The PDK used here is ASAP7 with modified .lib files: the timing, capacitance and power values were changed, while the .lef, .gds and wire RC files are unchanged. All results below are for the modified .lib, and differ from what the original PDK gives.

$ cat src/rtl/prefix_adder_pipe.sv
// Segmented, pipelined add/subtract unit. Each stage adds one SEG-bit slice
// and hands its carry to the next stage. Unconsumed operand slices ride along
// with the partial sum. The pipeline has one global stall and a valid/ready
// handshake on both sides.
module prefix_adder_pipe #(
   parameter int unsigned WIDTH = 16,
   parameter int unsigned SEG   = 4
) (
   input  logic             clk,
   input  logic             rst_n,
   input  logic             in_valid,
   output logic             in_ready,
   input  logic [WIDTH-1:0] a,
   input  logic [WIDTH-1:0] b,
   input  logic             cin,
   input  logic             sub,
   output logic             out_valid,
   input  logic             out_ready,
   output logic [WIDTH-1:0] sum,
   output logic             cout,
   output logic             ovf
);

   localparam int unsigned N     = WIDTH / SEG;
   localparam int unsigned SEG_W = SEG + 1;

   // Reject geometries that cannot be split into whole segments.
   if ((SEG == 0) || (WIDTH < SEG) || ((WIDTH % SEG) != 0)) begin : g_param_check
      $error("prefix_adder_pipe: WIDTH must be a non-zero multiple of SEG");
   end

   // Per-stage registered state.
   logic [WIDTH-1:0] a_q [N];
   logic [WIDTH-1:0] b_q [N];
   logic [WIDTH-1:0] s_q [N];
   logic             c_q [N];
   logic             v_q [N];
   logic             ovf_q;

   // Inputs seen by each stage: the ports for stage 0, the previous stage otherwise.
   logic [WIDTH-1:0] a_src [N];
   logic [WIDTH-1:0] b_src [N];
   logic [WIDTH-1:0] s_src [N];
   logic             c_src [N];
   logic             v_src [N];

   // Next-state values produced by each stage's segment add.
   logic [WIDTH-1:0] s_d [N];
   logic             c_d [N];
   logic             ovf_d;

   // The pipeline advances whenever the output is not held by back-pressure.
   assign in_ready = ~(v_q[N-1] & ~out_ready);

   assign out_valid = v_q[N-1];
   assign sum       = s_q[N-1];
   assign cout      = c_q[N-1];
   assign ovf       = ovf_q;

   // Route each stage's operands, partial sum, carry and valid bit.
   // Subtract is folded in at entry: B = ~b and the carry-in is inverted.
   always_comb begin
      for (int unsigned j = 0; j < N; j++) begin
         a_src[j] = '0;
         b_src[j] = '0;
         s_src[j] = '0;
         c_src[j] = 1'b0;
         v_src[j] = 1'b0;
      end
      a_src[0] = a;
      b_src[0] = sub ? ~b : b;
      s_src[0] = '0;
      c_src[0] = cin ^ sub;
      v_src[0] = in_valid;
      for (int unsigned j = 1; j < N; j++) begin
         a_src[j] = a_q[j-1];
         b_src[j] = b_q[j-1];
         s_src[j] = s_q[j-1];
         c_src[j] = c_q[j-1];
         v_src[j] = v_q[j-1];
      end
   end

   // One SEG-bit add per stage. The last stage also derives signed overflow
   // from the carry into the MSB, which is recovered as a ^ B ^ sum at that bit.
   always_comb begin : seg_add
      logic [SEG:0] seg_sum;
      seg_sum = '0;
      for (int unsigned j = 0; j < N; j++) begin
         s_d[j]  = s_src[j];
         seg_sum = {1'b0, a_src[j][j*SEG +: SEG]}
                 + {1'b0, b_src[j][j*SEG +: SEG]}
                 + SEG_W'(c_src[j]);
         s_d[j][j*SEG +: SEG] = seg_sum[SEG-1:0];
         c_d[j]  = seg_sum[SEG];
      end
      ovf_d = a_src[N-1][WIDTH-1] ^ b_src[N-1][WIDTH-1]
            ^ s_d[N-1][WIDTH-1] ^ c_d[N-1];
   end

   // Stage registers. All stages shift together unless stalled. Payloads load
   // only with a valid token, so bubbles leave the last result untouched.
   always_ff @(posedge clk or negedge rst_n) begin
      if (!rst_n) begin
         for (int unsigned j = 0; j < N; j++) begin
            a_q[j] <= '0;
            b_q[j] <= '0;
            s_q[j] <= '0;
            c_q[j] <= 1'b0;
            v_q[j] <= 1'b0;
         end
         ovf_q <= 1'b0;
      end else if (in_ready) begin
         for (int unsigned j = 0; j < N; j++) begin
            v_q[j] <= v_src[j];
            if (v_src[j]) begin
               a_q[j] <= a_src[j];
               b_q[j] <= b_src[j];
               s_q[j] <= s_d[j];
               c_q[j] <= c_d[j];
            end
         end
         if (v_src[N-1]) begin
            ovf_q <= ovf_d;
         end
      end
   end

endmodule

$ cat config.mk
export PLATFORM = asap7
export DESIGN_NAME = prefix_adder_pipe
export DESIGN_NICKNAME = d
export VERILOG_FILES = /design/src/rtl/prefix_adder_pipe.sv
export SDC_FILE = /design/constraint.sdc
export NUM_CORES = 1
export LEC_CHECK = 0
export BUFFER_PORTS_ARGS = -buffer_cell BUFx2_ASAP7_75t_R
export CAP_MARGIN = 5
export CORE_MARGIN = 1
export CORE_UTILIZATION = 40
export CORNER = WC
export DETAILED_ROUTE_END_ITERATION = 6
export PLACE_DENSITY = 0.6
export SLEW_MARGIN = 20
export SYNTH_ARGS = -nofsm -noshare
export SYNTH_HDL_FRONTEND = slang
export SYNTH_SLANG_ARGS = --single-unit
export WC_NLDM_LIB_FILES = /design/modified/asap7sc7p5t_AO_RVT_SS_nldm_211120.lib /design/modified/asap7sc7p5t_INVBUF_RVT_SS_nldm_220122.lib /design/modified/asap7sc7p5t_OA_RVT_SS_nldm_211120.lib /design/modified/asap7sc7p5t_SIMPLE_RVT_SS_nldm_211120.lib /design/modified/asap7sc7p5t_SEQ_RVT_SS_nldm_220123.lib
$ cat constraint.sdc
# times in ps, capacitances in fF
create_clock -name clk -period 880 [get_ports clk]
set_clock_uncertainty 10 [all_clocks]
set_input_delay 132 -clock clk [delete_from_list [all_inputs] [get_ports clk]]
set_output_delay 132 -clock clk [all_outputs]
set_load 1 [all_outputs]
$ cat asap7_excerpts/config.mk
# Some lines of asap7/config.mk
# The design's config.mk overrides what is set with ?=.
export DONT_USE_CELLS          = *x1p*_ASAP7* *xp*_ASAP7*
export DONT_USE_CELLS          += SDF* ICG*
export IO_PLACER_H             ?= M4
export IO_PLACER_V             ?= M5
export MIN_ROUTING_LAYER       ?= M2
export MIN_CLK_ROUTING_LAYER   ?= M4
export MAX_ROUTING_LAYER       ?= M7
$ cat asap7_excerpts/tech.lef
# Some lines of asap7/lef/asap7_tech_1x_201209.lef
LAYER M2
  TYPE ROUTING ;
  DIRECTION HORIZONTAL ;
  WIDTH 0.018 ;
  PITCH 0.045 0.036 ;
END M2
LAYER M3
  TYPE ROUTING ;
  DIRECTION VERTICAL ;
  PITCH 0.036 ;
  WIDTH 0.018 ;
END M3
LAYER M4
  TYPE ROUTING ;
  DIRECTION HORIZONTAL ;
  PITCH 0.048 ;
  WIDTH 0.024 ;
END M4
LAYER M5
  TYPE ROUTING ;
  DIRECTION VERTICAL ;
  PITCH 0.048 ;
  WIDTH 0.024 ;
END M5
LAYER M6
  TYPE ROUTING ;
  DIRECTION HORIZONTAL ;
  PITCH 0.064 ;
  WIDTH 0.032 ;
END M6
LAYER M7
  TYPE ROUTING ;
  DIRECTION VERTICAL ;
  PITCH 0.064 ;
  WIDTH 0.032 ;
  TYPE ROUTING ;
  DIRECTION VERTICAL ;
END M7
# Some lines of asap7/lef/asap7sc7p5t_28_R_1x_220121a.lef
SITE asap7sc7p5t
  CLASS CORE ;
  SIZE 0.054 BY 0.270 ;
END asap7sc7p5t
$ cat asap7_excerpts/setRC.tcl
# Some lines of asap7/setRC.tcl
# kohm/um and fF/um, for estimates until the routed wires are extracted.
set_layer_rc -layer M2 -resistance 4.62311E-02 -capacitance 1.84542E-01
set_layer_rc -layer M3 -resistance 3.63251E-02 -capacitance 1.53955E-01
set_layer_rc -layer M4 -resistance 2.03083E-02 -capacitance 1.89434E-01
set_layer_rc -layer M5 -resistance 1.93005E-02 -capacitance 1.71593E-01
set_layer_rc -layer M6 -resistance 1.18619E-02 -capacitance 1.76146E-01
set_layer_rc -layer M7 -resistance 1.25311E-02 -capacitance 1.47030E-01
set_wire_rc -signal -resistance 3.23151E-02 -capacitance 1.73323E-01
set_wire_rc -clock -resistance 5.13971E-02 -capacitance 1.44549E-01
$ cat asap7_excerpts/modified/cells.lib
/* modified .lib (not the original values) */
/* An excerpt, not the whole library; the values are the modified ones that the flow read. Cells:
   for some kinds of gate, the type with the most instances after synthesis of run 1. Some cells of
   the worst setup path after synthesis of run 1 are included. Delay tables are given for some arcs
   of that path, cut to the rows and columns near its slews and loads. Where several tables fit an
   arc's edges, the slowest sets its delay; tables that set no delay on this path are left out.
   Further tables are examples, with their first few index points only. All files have the units and
   conditions of the first. Everything else is left out. */
/* /design/modified/asap7sc7p5t_AO_RVT_SS_nldm_211120.lib (modified) */
library (asap7sc7p5t_AO_RVT_SS_nldm_211120) {
  delay_model : table_lookup;
  capacitive_load_unit (1,ff);
  leakage_power_unit : "1pW";
  time_unit : "1ps";
  voltage_unit : "1V";
  nom_voltage : 0.63;
  lu_table_template (delay_template_7x7_x1) {
    variable_1 : input_net_transition;
    variable_2 : total_output_net_capacitance;
  }
  power_lut_template (power_template_7x7_x1) {
    variable_1 : input_transition_time;
    variable_2 : total_output_net_capacitance;
  }
  cell (AO21x1_ASAP7_75t_R) {
    area : 0.08748;
    pin (Y) {
      direction : output;
      function : "(A1 * A2) + (B)";
      timing () {
        related_pin : "B";
        timing_sense : positive_unate;
        timing_type : combinational;
        when : "(!A1 * A2)";
        cell_rise (delay_template_7x7_x1) {
          index_1 ("20, 40, 80");
          index_2 ("0.72, 1.44");
          values ( \
            "25.7537, 30.8246", \
            "31.5971, 36.74", \
            "39.7756, 44.9914" \
          );
        }
      }
    }
    pin (A1) {
      direction : input;
      capacitance : 0.565957;
    }
    pin (A2) {
      direction : input;
      capacitance : 0.581077;
    }
    pin (B) {
      direction : input;
      capacitance : 0.582055;
    }
  }
  cell (AOI21x1_ASAP7_75t_R) {
    area : 0.11664;
    leakage_power () {
      value : 1374.67;
    }
    pin (Y) {
      direction : output;
      function : "(!A1 * !B) + (!A2 * !B)";
      internal_power () {
        related_pin : "B";
        when : "(!A1 * !A2)";
        rise_power (power_template_7x7_x1) {
          index_1 ("5, 10, 20");
          index_2 ("0.36, 0.72, 1.44");
          values ( \
            "0.120391, 0.121865, 0.123299", \
            "0.118316, 0.119098, 0.121127", \
            "0.115922, 0.116692, 0.117588" \
          );
        }
      }
    }
    pin (A1) {
      direction : input;
      capacitance : 1.1324;
    }
    pin (A2) {
      direction : input;
      capacitance : 0.973887;
    }
    pin (B) {
      direction : input;
      capacitance : 1.17298;
    }
  }
}
/* /design/modified/asap7sc7p5t_INVBUF_RVT_SS_nldm_220122.lib (modified) */
library (asap7sc7p5t_INVBUF_RVT_SS_nldm_211120) {
  lu_table_template (delay_template_7x7_x1) {
    variable_1 : input_net_transition;
    variable_2 : total_output_net_capacitance;
  }
  cell (BUFx2_ASAP7_75t_R) {
    area : 0.0729;
    pin (Y) {
      direction : output;
      function : "A";
      timing () {
        related_pin : "A";
        timing_sense : positive_unate;
        timing_type : combinational;
        cell_rise (delay_template_7x7_x1) {
          index_1 ("5, 10, 20, 40, 80, 160");
          index_2 ("2.88, 5.76, 11.52");
          values ( \
            "46.0424, 61.0164, 89.9735", \
            "49.0197, 63.8395, 92.9233", \
            "54.5141, 69.5018, 98.4715", \
            "65.0936, 80.0953, 108.935", \
            "81.1216, 96.3198, 125.363", \
            "103.396, 118.709, 147.927" \
          );
        }
      }
    }
    pin (A) {
      direction : input;
      capacitance : 0.471045;
    }
  }
  cell (BUFx3_ASAP7_75t_R) {
    area : 0.08748;
    leakage_power () {
      value : 1471;
    }
    pin (Y) {
      direction : output;
      function : "A";
    }
    pin (A) {
      direction : input;
      capacitance : 0.546568;
    }
  }
  cell (INVx1_ASAP7_75t_R) {
    area : 0.04374;
    leakage_power () {
      value : 254.577;
    }
    pin (Y) {
      direction : output;
      function : "!A";
      timing () {
        related_pin : "A";
        timing_sense : negative_unate;
        timing_type : combinational;
        cell_rise (delay_template_7x7_x1) {
          index_1 ("5, 10, 20");
          index_2 ("0.72, 1.44");
          values ( \
            "13.513, 19.8877", \
            "15.9195, 22.3381", \
            "20.6856, 27.2392" \
          );
        }
      }
    }
    pin (A) {
      direction : input;
      capacitance : 0.584554;
    }
  }
}
/* /design/modified/asap7sc7p5t_OA_RVT_SS_nldm_211120.lib (modified) */
library (asap7sc7p5t_OA_RVT_SS_nldm_211120) {
  lu_table_template (delay_template_7x7_x1) {
    variable_1 : input_net_transition;
    variable_2 : total_output_net_capacitance;
  }
  power_lut_template (power_template_7x7_x1) {
    variable_1 : input_transition_time;
    variable_2 : total_output_net_capacitance;
  }
  cell (OA21x2_ASAP7_75t_R) {
    area : 0.10206;
    leakage_power () {
      value : 873.488;
    }
    pin (Y) {
      direction : output;
      function : "(A1 * B) + (A2 * B)";
      timing () {
        related_pin : "A1";
        timing_sense : positive_unate;
        timing_type : combinational;
        cell_rise (delay_template_7x7_x1) {
          index_1 ("5, 10, 20");
          index_2 ("1.44, 2.88, 5.76");
          values ( \
            "51.9394, 61.9191, 79.3378", \
            "54.5728, 64.5664, 81.9907", \
            "60.5108, 70.4567, 87.8942" \
          );
        }
      }
      internal_power () {
        related_pin : "B";
        when : "(!A1 * A2)";
        rise_power (power_template_7x7_x1) {
          index_1 ("5, 10");
          index_2 ("1.44, 2.88, 5.76");
          values ( \
            "0.0991109, 0.103465, 0.107521", \
            "0.0977242, 0.101925, 0.106051" \
          );
        }
      }
    }
    pin (A1) {
      direction : input;
      capacitance : 0.548915;
    }
    pin (A2) {
      direction : input;
      capacitance : 0.580929;
    }
    pin (B) {
      direction : input;
      capacitance : 0.568821;
    }
  }
}
/* /design/modified/asap7sc7p5t_SIMPLE_RVT_SS_nldm_211120.lib (modified) */
library (asap7sc7p5t_SIMPLE_RVT_SS_nldm_211120) {
  lu_table_template (delay_template_7x7_x1) {
    variable_1 : input_net_transition;
    variable_2 : total_output_net_capacitance;
  }
  cell (AND2x2_ASAP7_75t_R) {
    area : 0.08748;
    leakage_power () {
      value : 1513.17;
    }
    pin (Y) {
      direction : output;
      function : "(A * B)";
    }
    pin (A) {
      direction : input;
      capacitance : 0.590695;
    }
    pin (B) {
      direction : input;
      capacitance : 0.647312;
    }
  }
  cell (AND3x1_ASAP7_75t_R) {
    area : 0.08748;
    pin (Y) {
      direction : output;
      function : "(A * B * C)";
      timing () {
        related_pin : "B";
        timing_sense : positive_unate;
        timing_type : combinational;
        cell_rise (delay_template_7x7_x1) {
          index_1 ("80, 160");
          index_2 ("0.72, 1.44, 2.88");
          values ( \
            "53.2038, 59.7196, 70.9278", \
            "65.4046, 72.1551, 83.5582" \
          );
        }
      }
    }
    pin (A) {
      direction : input;
      capacitance : 0.724242;
    }
    pin (B) {
      direction : input;
      capacitance : 0.674696;
    }
    pin (C) {
      direction : input;
      capacitance : 0.673653;
    }
  }
  cell (FAx1_ASAP7_75t_R) {
    area : 0.20412;
    leakage_power () {
      value : 1063.41;
    }
    pin (CON) {
      direction : output;
      function : "(!A * !B) + (!A * !CI) + (!B * !CI)";
      timing () {
        related_pin : "CI";
        timing_sense : negative_unate;
        timing_type : combinational;
        when : "(!A * B)";
        cell_rise (delay_template_7x7_x1) {
          index_1 ("20, 40");
          index_2 ("0.72, 1.44");
          values ( \
            "51.5408, 66.8739", \
            "61.436, 76.5402" \
          );
        }
      }
    }
    pin (SN) {
      direction : output;
      function : "(A * B * !CI) + (A * !B * CI) + (!A * B * CI) + (!A * !B * !CI)";
    }
    pin (A) {
      direction : input;
      capacitance : 1.96726;
    }
    pin (B) {
      direction : input;
      capacitance : 2.15253;
    }
    pin (CI) {
      direction : input;
      capacitance : 1.63344;
    }
  }
  cell (NAND2x1_ASAP7_75t_R) {
    area : 0.08748;
    leakage_power () {
      value : 367.164;
    }
    pin (Y) {
      direction : output;
      function : "(!A) + (!B)";
      timing () {
        related_pin : "B";
        timing_sense : negative_unate;
        timing_type : combinational;
        cell_fall (delay_template_7x7_x1) {
          index_1 ("20, 40");
          index_2 ("1.44, 2.88");
          values ( \
            "29.2728, 40.0069", \
            "38.2961, 51.7001" \
          );
        }
      }
    }
    pin (A) {
      direction : input;
      capacitance : 0.961895;
    }
    pin (B) {
      direction : input;
      capacitance : 0.961422;
    }
  }
  cell (NOR2x1_ASAP7_75t_R) {
    area : 0.08748;
    leakage_power () {
      value : 635.689;
    }
    pin (Y) {
      direction : output;
      function : "(!A * !B)";
      timing () {
        related_pin : "A";
        timing_sense : negative_unate;
        timing_type : combinational;
        cell_rise (delay_template_7x7_x1) {
          index_1 ("5, 10");
          index_2 ("0.72, 1.44");
          values ( \
            "24.5427, 32.7268", \
            "27.4152, 35.6601" \
          );
        }
      }
    }
    pin (A) {
      direction : input;
      capacitance : 1.17526;
    }
    pin (B) {
      direction : input;
      capacitance : 1.19457;
    }
  }
  cell (OR2x2_ASAP7_75t_R) {
    area : 0.08748;
    leakage_power () {
      value : 731.195;
    }
    pin (Y) {
      direction : output;
      function : "(A) + (B)";
      timing () {
        related_pin : "A";
        timing_sense : positive_unate;
        timing_type : combinational;
        cell_rise (delay_template_7x7_x1) {
          index_1 ("80, 160, 320");
          index_2 ("1.44, 2.88");
          values ( \
            "82.8667, 91.8198", \
            "109.032, 118.59", \
            "145.442, 156.184" \
          );
        }
      }
    }
    pin (A) {
      direction : input;
      capacitance : 0.567641;
    }
    pin (B) {
      direction : input;
      capacitance : 0.584185;
    }
  }
  cell (TIEHIx1_ASAP7_75t_R) {
    area : 0.04374;
    leakage_power () {
      value : 0.84639;
    }
    pin (H) {
      direction : output;
      function : "1";
    }
  }
  cell (XNOR2x2_ASAP7_75t_R) {
    area : 0.16038;
    leakage_power () {
      value : 1672.78;
    }
    pin (Y) {
      direction : output;
      function : "(A * B) + (!A * !B)";
      timing () {
        related_pin : "A";
        timing_sense : negative_unate;
        timing_type : combinational;
        when : "!B";
        cell_fall (delay_template_7x7_x1) {
          index_1 ("80, 160, 320");
          index_2 ("1.44, 2.88, 5.76");
          values ( \
            "105.694, 114.027, 127.437", \
            "124.953, 133.21, 146.642", \
            "153.311, 161.571, 175.042" \
          );
        }
      }
    }
    pin (A) {
      direction : input;
      capacitance : 1.01948;
    }
    pin (B) {
      direction : input;
      capacitance : 0.970434;
    }
  }
}
/* /design/modified/asap7sc7p5t_SEQ_RVT_SS_nldm_220123.lib (modified) */
library (asap7sc7p5t_SEQ_RVT_SS_nldm_220123) {
  lu_table_template (delay_template_7x7) {
    variable_1 : input_net_transition;
    variable_2 : total_output_net_capacitance;
  }
  power_lut_template (passive_power_template_7x1) {
    variable_1 : input_transition_time;
  }
  cell (DFFASRHQNx1_ASAP7_75t_R) {
    area : 0.37908;
    leakage_power () {
      value : 1641.8;
    }
    pin (QN) {
      direction : output;
      function : "IQN";
      timing () {
        related_pin : "CLK";
        timing_sense : non_unate;
        timing_type : rising_edge;
        cell_rise (delay_template_7x7) {
          index_1 ("5, 10");
          index_2 ("0.72, 1.44");
          values ( \
            "132.724, 147.034", \
            "135.965, 150.302" \
          );
        }
      }
    }
    pin (CLK) {
      direction : input;
      capacitance : 0.47304;
      internal_power () {
        when : "(!D * !RESETN * !SETN * !QN)";
        rise_power (passive_power_template_7x1) {
          index_1 ("5, 10");
          values ( \
            "0.191041, 0.189626" \
          );
        }
      }
    }
    pin (D) {
      direction : input;
      capacitance : 0.575314;
    }
    pin (RESETN) {
      direction : input;
      capacitance : 0.767387;
    }
    pin (SETN) {
      direction : input;
      capacitance : 1.11879;
    }
    ff (IQN,IQNN) {
      clear : "!SETN";
      clocked_on : "CLK";
      next_state : "!D";
      preset : "!RESETN";
    }
  }
}
Results with the modified .lib:
== The excerpt's cells in the synthesized netlist of run 1 ==
{| class="wikitable"
|+ Cells by type
! cell type !! number !! area of all instances (um^2)
|-
| DFFASRHQNx1 || 97 || 36.771
|-
| NAND2x1 || 42 || 3.674
|-
| OA21x2 || 40 || 4.082
|-
| INVx1 || 40 || 1.750
|-
| AND2x2 || 35 || 3.062
|-
| AOI21x1 || 34 || 3.966
|-
| AO21x1 || 19 || 1.662
|-
| NOR2x1 || 15 || 1.312
|-
| XNOR2x2 || 13 || 2.085
|-
| FAx1 || 12 || 2.449
|-
| BUFx3 || 8 || 0.700
|-
| BUFx2 || 6 || 0.437
|-
| AND3x1 || 5 || 0.437
|-
| OR2x2 || 5 || 0.437
|-
| TIEHIx1 || 1 || 0.044
|-
| other types (11) || 38 || 5.482
|-
| total || 410 || 68.351
|}

== Cell delays on the worst setup path before layout of run 1 ==
No wires, ideal clock.

* Path type: input to register
* Arrival at the input port: 132.0 ps

{| class="wikitable"
|+ Arcs
! cell type !! pins !! transitions !! input transition (ps) !! output load (fF) !! arc delay (ps) !! arrival at the output (ps)
|-
| BUFx2 || A to Y || rise to rise || 0.0 || 8.45 || 71.7 || 203.7
|-
| BUFx2 || A to Y || rise to rise || 100.9 || 9.25 || 119.8 || 323.5
|-
| XNOR2x2 || A to Y || rise to fall || 111.8 || 2.15 || 117.5 || 440.9
|-
| FAx1 || B to CON || fall to rise || 35.8 || 2.60 || 104.0 || 544.9
|-
| OR2x2 || A to Y || rise to rise || 168.5 || 1.03 || 108.2 || 653.2
|-
| MAJx2 || C to Y || rise to rise || 34.2 || 0.96 || 63.1 || 716.3
|-
| NAND2x1 || B to Y || rise to fall || 27.1 || 1.63 || 34.0 || 750.4
|-
| FAx1 || CI to CON || fall to rise || 39.5 || 0.67 || 60.2 || 810.6
|-
| AND3x1 || B to Y || rise to rise || 92.3 || 0.58 || 53.8 || 864.4
|-
| AO21x1 || B to Y || rise to rise || 21.7 || 0.58 || 25.2 || 889.6
|}

* Data arrival time: 889.6 ps
* Required time: 808.1 ps
* Slack: -81.5 ps

Results with the modified .lib:
==> results.md, run 1 <==
- Clock Tree Root: BUFx4
- Worst path max stage delay: 194 ps
- Placeable Area: 168.7 um2
- First-pass GRT wire length: 1725 um
- Period minus WS final: 858.8 ps
- Clk sinks: 97
- Total Neg Setup Slack: 0 ps
- Slew Limit Fails: 0
- Top delay family on crit path: adder cells
- Post-synth top cells: 97 x DFFASRHQNx1, 42 x NAND2x1, 40 x INVx1, 40 x OA21x2, 35 x AND2x2
- Area Overhead vs Synth: 20.26%
- Slew margin rel.: 0.3358
- Worst-Margin Slew: 212.5 ps
- Die X: 15.07 um
- Worst Path Max Fanout: 2
- Rows: 48
- # DRC: 0
- Worst setup SP type: register
- Peak Freq: 1.164 GHz
- Wire per inst: 1.457 um
- Top-count cell post-synth: DFFASRHQNx1
- Vias: 3834
- Critical Path Start: b_q[40]
- CTS tree: done
- Top cell by count, worst path: FAx1
- Critical Path AT: 961 ps
- Top Ports: 58
- Ant. Diodes: 0
- Area of placed instances: 78.62 um2
- Main synth FF type: DFFASRHQNx1
- Worst Setup End Kind: register
- Final instance area: 82.20 um2
- Crit path buf inv count: 2
- Hold Fails Final Rpt: 0
- TritonCTS buffer count: 9
- Seq cells post-synth: 97
- Initial Utilization: 0.4053
- Global placement routability congestion: 0.5181
- DRT Pass-1 Iters: 3
- Crit path to: s_d[11]
- Vias in the first global route: 3728
- Post-route ant nets: 0
- Final setup fails: 0
- Multi-input logic area: 27.45 um2
- CP required: 982 ps
- Mapped Area: 68.35 um2
- Tot GR Track Use: 0.05801
- Slowest stage cell, crit path: DFFASRHQNx1
- Hold WC Path Type: input pin to register
- Port buffer count: 57
- Final Util: 0.4874
- Power per cell area: 4944 mW/mm2
- Reg2Reg Depth: 8
- Worst-path clk slew: 76 ps
- WL final: 1001 um
- H-tree Lvls: 3
- MaxCap Viol Count: 0
- Largest net degree at the start of global routing: 38
- Via-to-Cell Ratio: 5.581
- Peak supply drop: 1.146 mV
- GRT overflow: 0
- Flop2flop setup slack: 21 ps
- Async set or reset register ratio after synthesis: 1.000
- Cell count after synthesis: 410
- RSZ-0062 raised after global routing: true
- Crit Path Category: register to register
- Worst r2r dst: s_d[11]
- Die Height: 15.07 um
- Clock Latency Late Sink: 158 ps
- DRT iter0 DRCs: 66
- Final period utilization: 0.9759
- R2R Path Start: b_q[40]
- Final net count: 636
- Sequential element share of the synthesized area: 0.5380
- LEAKAGE: 338.4 nW
- Library cells used by synthesis: 26
- Synth top area share: 0.5380
- Post-synth top area cell: DFFASRHQNx1
- Die area: 227.2 um2
- Bufs on Longest Clock Path: 2
- DP HPWL: 781.8 um
- Outcome: finished, final reports clean
- Fillers: 866
- Total stage count of the critical path: 8
- Critical path cell sequence: INVx2, FAx1, INVx1, FAx1, FAx1, XNOR2x2, XNOR2x2, OA21x2
- Top post-synthesis cells by area: DFFASRHQNx1 54%, OA21x2 6.0%, AOI21x1 5.8%
- Ys Warns: 1
- Reg area: 36.77 um2
- Synthesized area per cell: 0.1667 um2
- Share of layout cells above drive strength 1: 0.3858
cell type report:
class / instances / area share
clock inverter: 5 / 0.005676
sequential: 97 / 0.4473
multi-input combinational: 250 / 0.3340
tap: 96 / 0.03405
tie: 97 / 0.05161
timing repair buffer: 90 / 0.08868
inverter: 41 / 0.02288
clock buffer: 11 / 0.01579
sequential cells by signal, indices dropped and copies added (netlist names):
register,cells
sum,16
b_q,24
out_valid,1
a_q,24
ovf,1
c_q,3
cout,1
s_d,24
v_q,3
layout by cell type (no fill, tap or decap), drive strengths merged:
master	Yosys	routed
AND2	36	36
AND3	5	5
AO21	19	19
AO32	1	1
AOI21	34	34
BUF	21	101
DFFASRHQN	97	97
FA	12	12
INV	41	46
MAJ	7	7
NAND2	43	43
NOR2	18	18
OA21	40	40
OAI21	3	3
OR2	5	5
OR3	1	1
TIEHI	1	97
XNOR2	13	13
XOR2	13	13
report_power, final:
| group | switching (mW) | internal, mW | total, mW |
|---|---|---|---|
| clock | 0.0364 | 0.0200 | 0.0564 |
| combinational | 0.0950 | 0.0712 | 0.166 |
| sequential | 0.0341 | 0.149 | 0.184 |
| total | 0.165 | 0.241 | 0.406 |
what timing repair did:
item / in CTS / in global routing
setup buffers: 0 / 3
hold buffers: 14 / 1
hold endpoints to repair: 49 / 1
setup endpoints to repair: 0 / 3
worst reg2reg max path, delay by kind of cell, from the launching register on:
kind	cells	stage delay (ps)
fa+ha+maj	3	268
flops	1	194
xor+xnor	2	184
buf+inv	2	102
compound gates	1	57
stage by stage:
stage | setup WS (ps) | hold slack [ps] | total power, mW | std cells
final | 21.21 | 9.780 | 0.4064 | 687
after global routing | -4.376 | 0.1540 | 0.4258 | 687
after CTS | 13.00 | 5.491 | 0.4082 | 681
after detailed placement | 32.00 | 133.6 | 0.3530 | 651
after global placement | 52.09 | 132.3 | 0.3496 | 651
after floorplan | 0.4493 | 72.28 | 0.3254 | 506
worst min path at each step:
stage	cells past startpoint	slack (ps)	to	from
finish	3	10	a_q[57]	a[9]
global route	3	0.2	a_q[63]	a[15]
CTS	3	5	a_q[63]	a[15]
detailed placement	1	134	a_q[45]	a_q[45]
global placement	1	132	s_d[18]	s_d[18]
floorplan	0	72	a_q[28]	rst_n
metal layers:
layer  track usage  up-vias  wire length (um)  part of all wire
M1               -     1514                 -                 -
M2          0.1373     2153               426              0.43
M3          0.1094      139               471              0.47
M4         0.01984       28                75             0.075
M5         0.01938        0                27             0.027
M6               0        0                 0                 0
M7               0        -                 0                 0
kinds of logic (layout without fill, tap and decap cells):
logic type      Yosys count  in the layout  synth area share
xor+xnor                 26             26           0.06101
buf+inv                  62            147           0.05973
flops                    97             97            0.5380
fa+ha+maj                19             19           0.04927
simple gates            108            108            0.1425
compound gates           97             97            0.1489
other cells               1             97         0.0006399
(Power assumes the default switching activity.)
==> run 2: changes to the inputs <==
ABC_AREA = 1   (was unset)
CAP_MARGIN = 10   (was 5)
clock period = 760 ps   (was 880 ps; I/O delays follow)
Results with the modified .lib:
==> results.md, run 2 <==
- Outcome: finished, final reports clean
- Tot GR Track Use: 0.06468 (+0.006667)
- Post-route ant nets: 0 (unchanged)
- Area Overhead vs Synth: 19.91%
- Clock Tree Root: BUFx4
- Ant. Diodes: 0 (unchanged)
- Clk sinks: 97 (unchanged)
- Power per cell area: 5464 mW/mm2 (+11%)
- Pre-CTS setup slack: -1.733 ps (-33.74 ps)
- LEAKAGE: 366.4 nW (+8.3%)
- Reg2Reg Depth: 7 (-1)
- Worst path max stage delay: 177 ps (-16 ps)
- Critical path cell sequence: INVx2, FAx1, INVx1, FAx1, FAx1, AND3x1, AO21x1
- Period minus WS final: 750.4 ps (-108.4 ps)
- Post-synth top area cell: DFFASRHQNx1
- Critical Path AT: 867 ps (-94 ps)
- DRT iter0 DRCs: 90 (+36%)
- Seq cells post-synth: 97 (unchanged)
- CTS tree: done
- Top cell by count, worst path: FAx1
- Final Power: 0.4611 mW (+13%)
- Hold Fails Final Rpt: 0 (unchanged)
- Final period utilization: 0.9873 (+0.01141)
- R2R Path Start: b_q[52]
- Cell count after synthesis: 480 (+17%)
- Slew Limit Fails: 0 (unchanged)
- Main synth FF type: DFFASRHQNx1
- Port buffer count: 57 (unchanged)
- Worst-Margin Slew: 238.2 ps (+25.70 ps)
- Wire per inst: 1.500 um (+2.9%)
- Worst Setup End Kind: register
- TritonCTS buffer count: 9 (unchanged)
- Slew margin rel.: 0.2555 (-0.08032)
- Initial Utilization: 0.4104 (+0.005117)
- Crit Path Category: register to register
- RSZ-0062 raised after global routing: true
- Post-synthesis adder-cell area fraction: 0.03668 (-0.01260)
- Global placement routability congestion: 0.5386 (+4.0%)
- Placeable Area: 171.5 um2 (+1.7%)
- Clock Latency Late Sink: 158 ps (about the same)
- Largest family of logic cells by synthesized area: compound AO/OA/AOI/OAI gates
- Synthesized area per cell: 0.1466 um2 (-12%)
- Sequential element share of the synthesized area: 0.5226 (-0.01538)
- Slowest stage cell, crit path: DFFASRHQNx1
- Largest net degree at the start of global routing: 55 (+45%)
- WL final: 1143 um (+14%)
- Crit path buf inv count: 2 (unchanged)
- First-pass GRT wire length: 1925 um (+12%)
- GRT overflow: 0 (unchanged)
- Worst setup SP type: register
- Peak supply drop: 1.331 mV (+16%)
- Worst Hold Path Cells: 4 (+1)
- Top post-synthesis cells by area: DFFASRHQNx1 52%, AO21x1 11%, AND3x1 8.8%
- Final net count: 711 (+12%)
- Endpoint, Worst Hold: a_q[53]
- Vias in the first global route: 4134 (+11%)
- Mapped Area: 70.36 um2 (+2.9%)
- Ys Warns: 1 (unchanged)
- Commonest non-fill, non-tap cell in the layout: INVx1
- Vias: 4345 (+13%)
- Hold Crit Start: a[5]
- # DRC: 0 (unchanged)
- Top Ports: 58 (unchanged)
- Worst r2r dst: s_d[22]
- Setup ws final: 9.645 ps (-11.56 ps)
- Bufs on Longest Clock Path: 2 (unchanged)
- Async set or reset register ratio after synthesis: 1.000 (unchanged)
- Simple-gate share of the synthesized area: 0.1285 (-0.01402)
- Fillers: 954 (+10%)
- Post-synth top cells: 106 x INVx1, 97 x DFFASRHQNx1, 90 x AO21x1
- Hold WC Path Type: input pin to register
- Peak Freq: 1.333 GHz (+14%)
- Die X: 15.26 um (+1.3%)
- Via-to-Cell Ratio: 5.702 (+2.2%)
- Top-count cell post-synth: INVx1
- Xor-xnor portion of the synthesized cell area: 0.05242 (-0.008582)
- Die area: 233.0 um2 (+2.6%)
- Library cells used by synthesis: 29 (+12%)
- Worst Path Max Fanout: 3 (+1)
- H-tree Lvls: 3 (unchanged)
- Die Height: 15.26 um (+1.3%)
- Flop2flop setup slack: 10 ps (-12 ps)
- Synth top area share: 0.5226 (-0.01538)
- Rows: 48 (unchanged)
- Complex-gate fraction of the synthesized area: 0.1490 (about the same)
- Final setup fails: 0 (unchanged)
- Worst-path clk slew: 69 ps (-6 ps)
- DP HPWL: 849.7 um (+8.7%)
- CP required: 877 ps (-105 ps)
- Most frequent cells in the layout: 98 x INVx1, 97 x DFFASRHQNx1, 97 x TIEHIx1
- Share of layout cells above drive strength 1: 0.2583 (-0.1275)
- Top delay family on crit path: adder cells
- DRT Pass-1 Iters: 4 (+1)
- MaxCap Viol Count: 0 (unchanged)
-- run 2: routing by layer --
layer	global-route usage	wire, um	vias to the layer above
M6	0	0	0
M5	0.02181	28	0
M4	0.02181	96	29
M3	0.1210	529	167
M7	0	0	-
M2	0.1543	489	2408
M1	-	-	1741
-- run 2: cells by family (layout without fill, tap and decap cells) --
| group | Yosys count | in the layout |
|---|---|---|
| XOR/XNOR | 23 | 23 |
| adder cells (fa/ha/maj) | 13 | 13 |
| AO/OA/AOI/OAI | 111 | 111 |
| other | 1 | 97 |
| buffers and inverters | 135 | 225 |
| AND/OR/NAND/NOR | 100 | 100 |
| flip-flops | 97 | 97 |
-- run 2: worst max-delay path by stage --
stage / startpoint / to / slack (ps) / cells after the start
floorplan: sub / s_d[35] / -45 / 11
global placement: sub / s_d[35] / 12 / 10
detailed placement: sub / s_d[35] / -2 / 10
CTS: a_q[52] / s_d[22] / -0.6 / 7
global route: c_q[1] / sum[15] / -27 / 8
finish: b_q[52] / s_d[22] / 10 / 7
-- run 2: timing repair --
| action | CTS | global route |
|---|---|---|
| setup buffers | 2 | 4 |
| pin swaps | 6 | 10 |
| endpoints found under the hold margin | 68 | 6 |
| hold buffers | 17 | 4 |
| setup endpoints to repair | 2 | 8 |
-- run 2: layout make-up --
type | count | area [um2] | share of cell area
Sequential cell | 97 | 36.77 | 0.4358
Inverter | 111 | 5.161 | 0.06117
Tap cell | 96 | 2.799 | 0.03318
Clock inverter | 4 | 0.3062 | 0.003629
Multi-Input combinational cell | 247 | 25.79 | 0.3057
Tie cell | 97 | 4.243 | 0.05029
Timing Repair Buffer | 98 | 7.786 | 0.09228
Clock buffer | 12 | 1.516 | 0.01797
-- run 2: through the flow --
stage	cell area [um2]	util	cells	hold slack, ps	TNS [ps]
after floorplan	74.87	-	576	54.28	-56.44
after global placement	80.00	0.4666	717	122.5	0
after detailed placement	80.00	0.4666	717	122.3	-1.733
after CTS	83.41	0.4865	752	2.244	-0.5924
after global routing	84.37	0.4921	762	0.5488	-108.7
final	84.37	0.4921	762	15.14	0
-- run 2: power by group --
group	switching, mW	total (mW)	internal (mW)
Clock	0.0409	0.0671	0.0262
Combinational	0.127	0.208	0.0810
Sequential	0.0217	0.185	0.164
Total	0.190	0.461	0.271
-- run 2: worst register-to-register path: cells and delay by family, from the launching register on --
| kind | cells | stage delay, ps |
|---|---|---|
| DFF | 1 | 177 |
| and+or+nand+nor | 1 | 57 |
| buffers and inverters | 2 | 89 |
| AOI/OAI and AO/OA | 1 | 28 |
| adders and majority gates | 3 | 358 |
==> run 3: changes to the inputs <==
CELL_PAD_IN_SITES_DETAIL_PLACEMENT = 1   (was unset)
CELL_PAD_IN_SITES_GLOBAL_PLACEMENT = 1   (was unset)
PLACE_DENSITY = 0.71   (was 0.6)
SLEW_MARGIN = unset   (was 20)
Results with the modified .lib:
==> results.md, run 3 (synthesized netlist as in run 2, its figures left out) <==
- Outcome: finished, final reports clean
- Vias: 4348 (+0.069%)
- Top Ports: 58 (unchanged)
- Worst-path clk slew: 64 ps (-5 ps)
- WL final: 1210 um (+5.9%)
- Share of layout cells above drive strength 1: 0.2526 (-0.005611)
- Port buffer count: 57 (unchanged)
- DRT Pass-1 Iters: 3 (-1)
- GRT overflow: 0 (unchanged)
- Top delay family on crit path: adder cells
- Bufs on Longest Clock Path: 2 (unchanged)
- TritonCTS buffer count: 9 (unchanged)
- Post-Place Cells: 717 (unchanged)
- Pre-CTS setup slack: -11.63 ps (-9.896 ps)
- Die X: 15.26 um (unchanged)
- M4 WL post-DR: 91 um (-5.2%)
- Clk sinks: 97 (unchanged)
- Final net count: 706 (-0.70%)
- Slew Limit Fails: 0 (unchanged)
- CTS tree: done
- CP required: 871 ps (-6 ps)
- Worst path max stage delay: 174 ps (-3 ps)
- Initial Utilization: 0.4104 (unchanged)
- Critical path cell sequence: INVx2, FAx1, INVx1, AOI22x1, AOI22x1, FAx1, NAND2x1, OA21x2
- Worst-Margin Slew: 243.8 ps (+5.570 ps)
- Wire length on M3: 580 um (+9.6%)
- Fin Hold WS: 13.41 ps (-1.731 ps)
- Worst Setup End Kind: register
- Via-to-Cell Ratio: 5.744 (+0.73%)
- Crit path buf inv count: 2 (unchanged)
- Largest net degree at the start of global routing: 60 (+9.1%)
- Setup ws final: 13.13 ps (+3.487 ps)
- MaxCap Viol Count: 0 (unchanged)
- # DRC: 0 (unchanged)
- Wire per inst: 1.598 um (+6.6%)
- Worst setup SP type: register
- Reg2Reg Depth: 8 (+1)
- Slew margin rel.: 0.2381 (-0.01741)
- Crit Path Category: register to register
- Placeable Area: 171.5 um2 (unchanged)
- Global placement routability congestion: 0.5324 (-1.2%)
- Final setup fails: 0 (unchanged)
- Peak Freq: 1.339 GHz (+0.47%)
- Slowest stage cell, crit path: DFFASRHQNx1
- Ant. Diodes: 0 (unchanged)
- Final Power: 0.4608 mW (about the same)
- Final period utilization: 0.9827 (-0.004588)
- Vias in the first global route: 4458 (+7.8%)
- Most frequent cells in the layout: 98 x INVx1, 97 x DFFASRHQNx1, 97 x TIEHIx1
- First-pass GRT wire length: 2042 um (+6.1%)
- Total stage count of the critical path: 8 (+1)
- Die area: 233.0 um2 (unchanged)
- Post-route ant nets: 0 (unchanged)
- Tot GR Track Use: 0.06903 (+0.004350)
- Hold Fails Final Rpt: 0 (unchanged)
- Die Height: 15.26 um (unchanged)
- Rows: 48 (unchanged)
- Area Overhead vs Synth: 19.19%
- Peak supply drop: 1.362 mV (+2.3%)
- Hold WC Path Type: input pin to async pin
- Final Non-Filler Cells: 757 (-0.66%)
- DP HPWL: 910.9 um (+7.2%)
- Commonest non-fill, non-tap cell in the layout: INVx1
- Power per cell area: 5495 mW/mm2 (+0.55%)
- Worst Path Max Fanout: 3 (unchanged)
- LEAKAGE: 361.4 nW (-1.4%)
- H-tree Lvls: 3 (unchanged)
- Period minus WS final: 746.9 ps (-3.487 ps)
- Wire length on M2: 500 um (+2.2%)
- Clock Latency Late Sink: 157 ps (about the same)
- Clock Tree Root: BUFx4
- RSZ-0062 raised after global routing: true
- Total Neg Setup Slack: 0 ps (unchanged)
- Critical Path AT: 858 ps (-9 ps)
- DRT iter0 DRCs: 84 (-6.7%)
run 3: final cells by class:
type,instances,area (um2)
clock buffers,16,1.837
fillers,1185,87.60
inverters,111,5.161
multi-input cells,247,25.79
flip-flops and latches,97,36.77
well taps,96,2.799
tie cells,97,4.243
repair buffers,93,7.261
run 3: tightest hold or removal path, stage by stage:
cell    delay [ps]
BUFx2           30
BUFx8           53
BUFx6f          87
run 3: path summary, 6_finish.rpt:
check	from	endpoint	slack, ps
max in group asynchronous	rst_n	v_q[1]	620
worst max register to register	b_q[28]	sum[15]	13
min in group clk	a[8]	a_q[56]	18
worst max-delay path	b_q[28]	sum[15]	13
worst min-delay path	rst_n	sum[3]	13
worst min register to register	sum[5]	sum[5]	148
run 3: where the power goes:
part           switching (mW)  leakage (nW)  internal, mW  total, mW
combinational           0.127           254        0.0807      0.208
sequential             0.0219          91.4         0.164      0.186
clock                  0.0383          16.1        0.0284     0.0667
run 3: what timing repair did:
item                                    4_1_cts  5_1_grt
hold buffers                                 15        4
cloned                                        0        0
setup buffers                                 1        5
pin swaps                                     4       12
endpoints found under the setup margin        5        8
endpoints found under the hold margin        51        4
run 3: through the flow:
step,utilization,area [um2]
after floorplan,-,74.87
after global placement,0.4668,80.03
after detailed placement,0.4668,80.03
after CTS,0.4845,83.08
after global routing,0.4891,83.86
final,0.4891,83.86
run 3: routing by layer:
| metal | vias up | GRT usage | part of all wire |
|---|---|---|---|
| M7 | - | 0 | 0 |
| M6 | 0 | 0 | 0 |
| M5 | 0 | 0.02520 | 0.031 |
| M4 | 27 | 0.02113 | 0.075 |
| M3 | 175 | 0.1380 | 0.48 |
| M2 | 2417 | 0.1541 | 0.41 |
| M1 | 1729 | - | - |
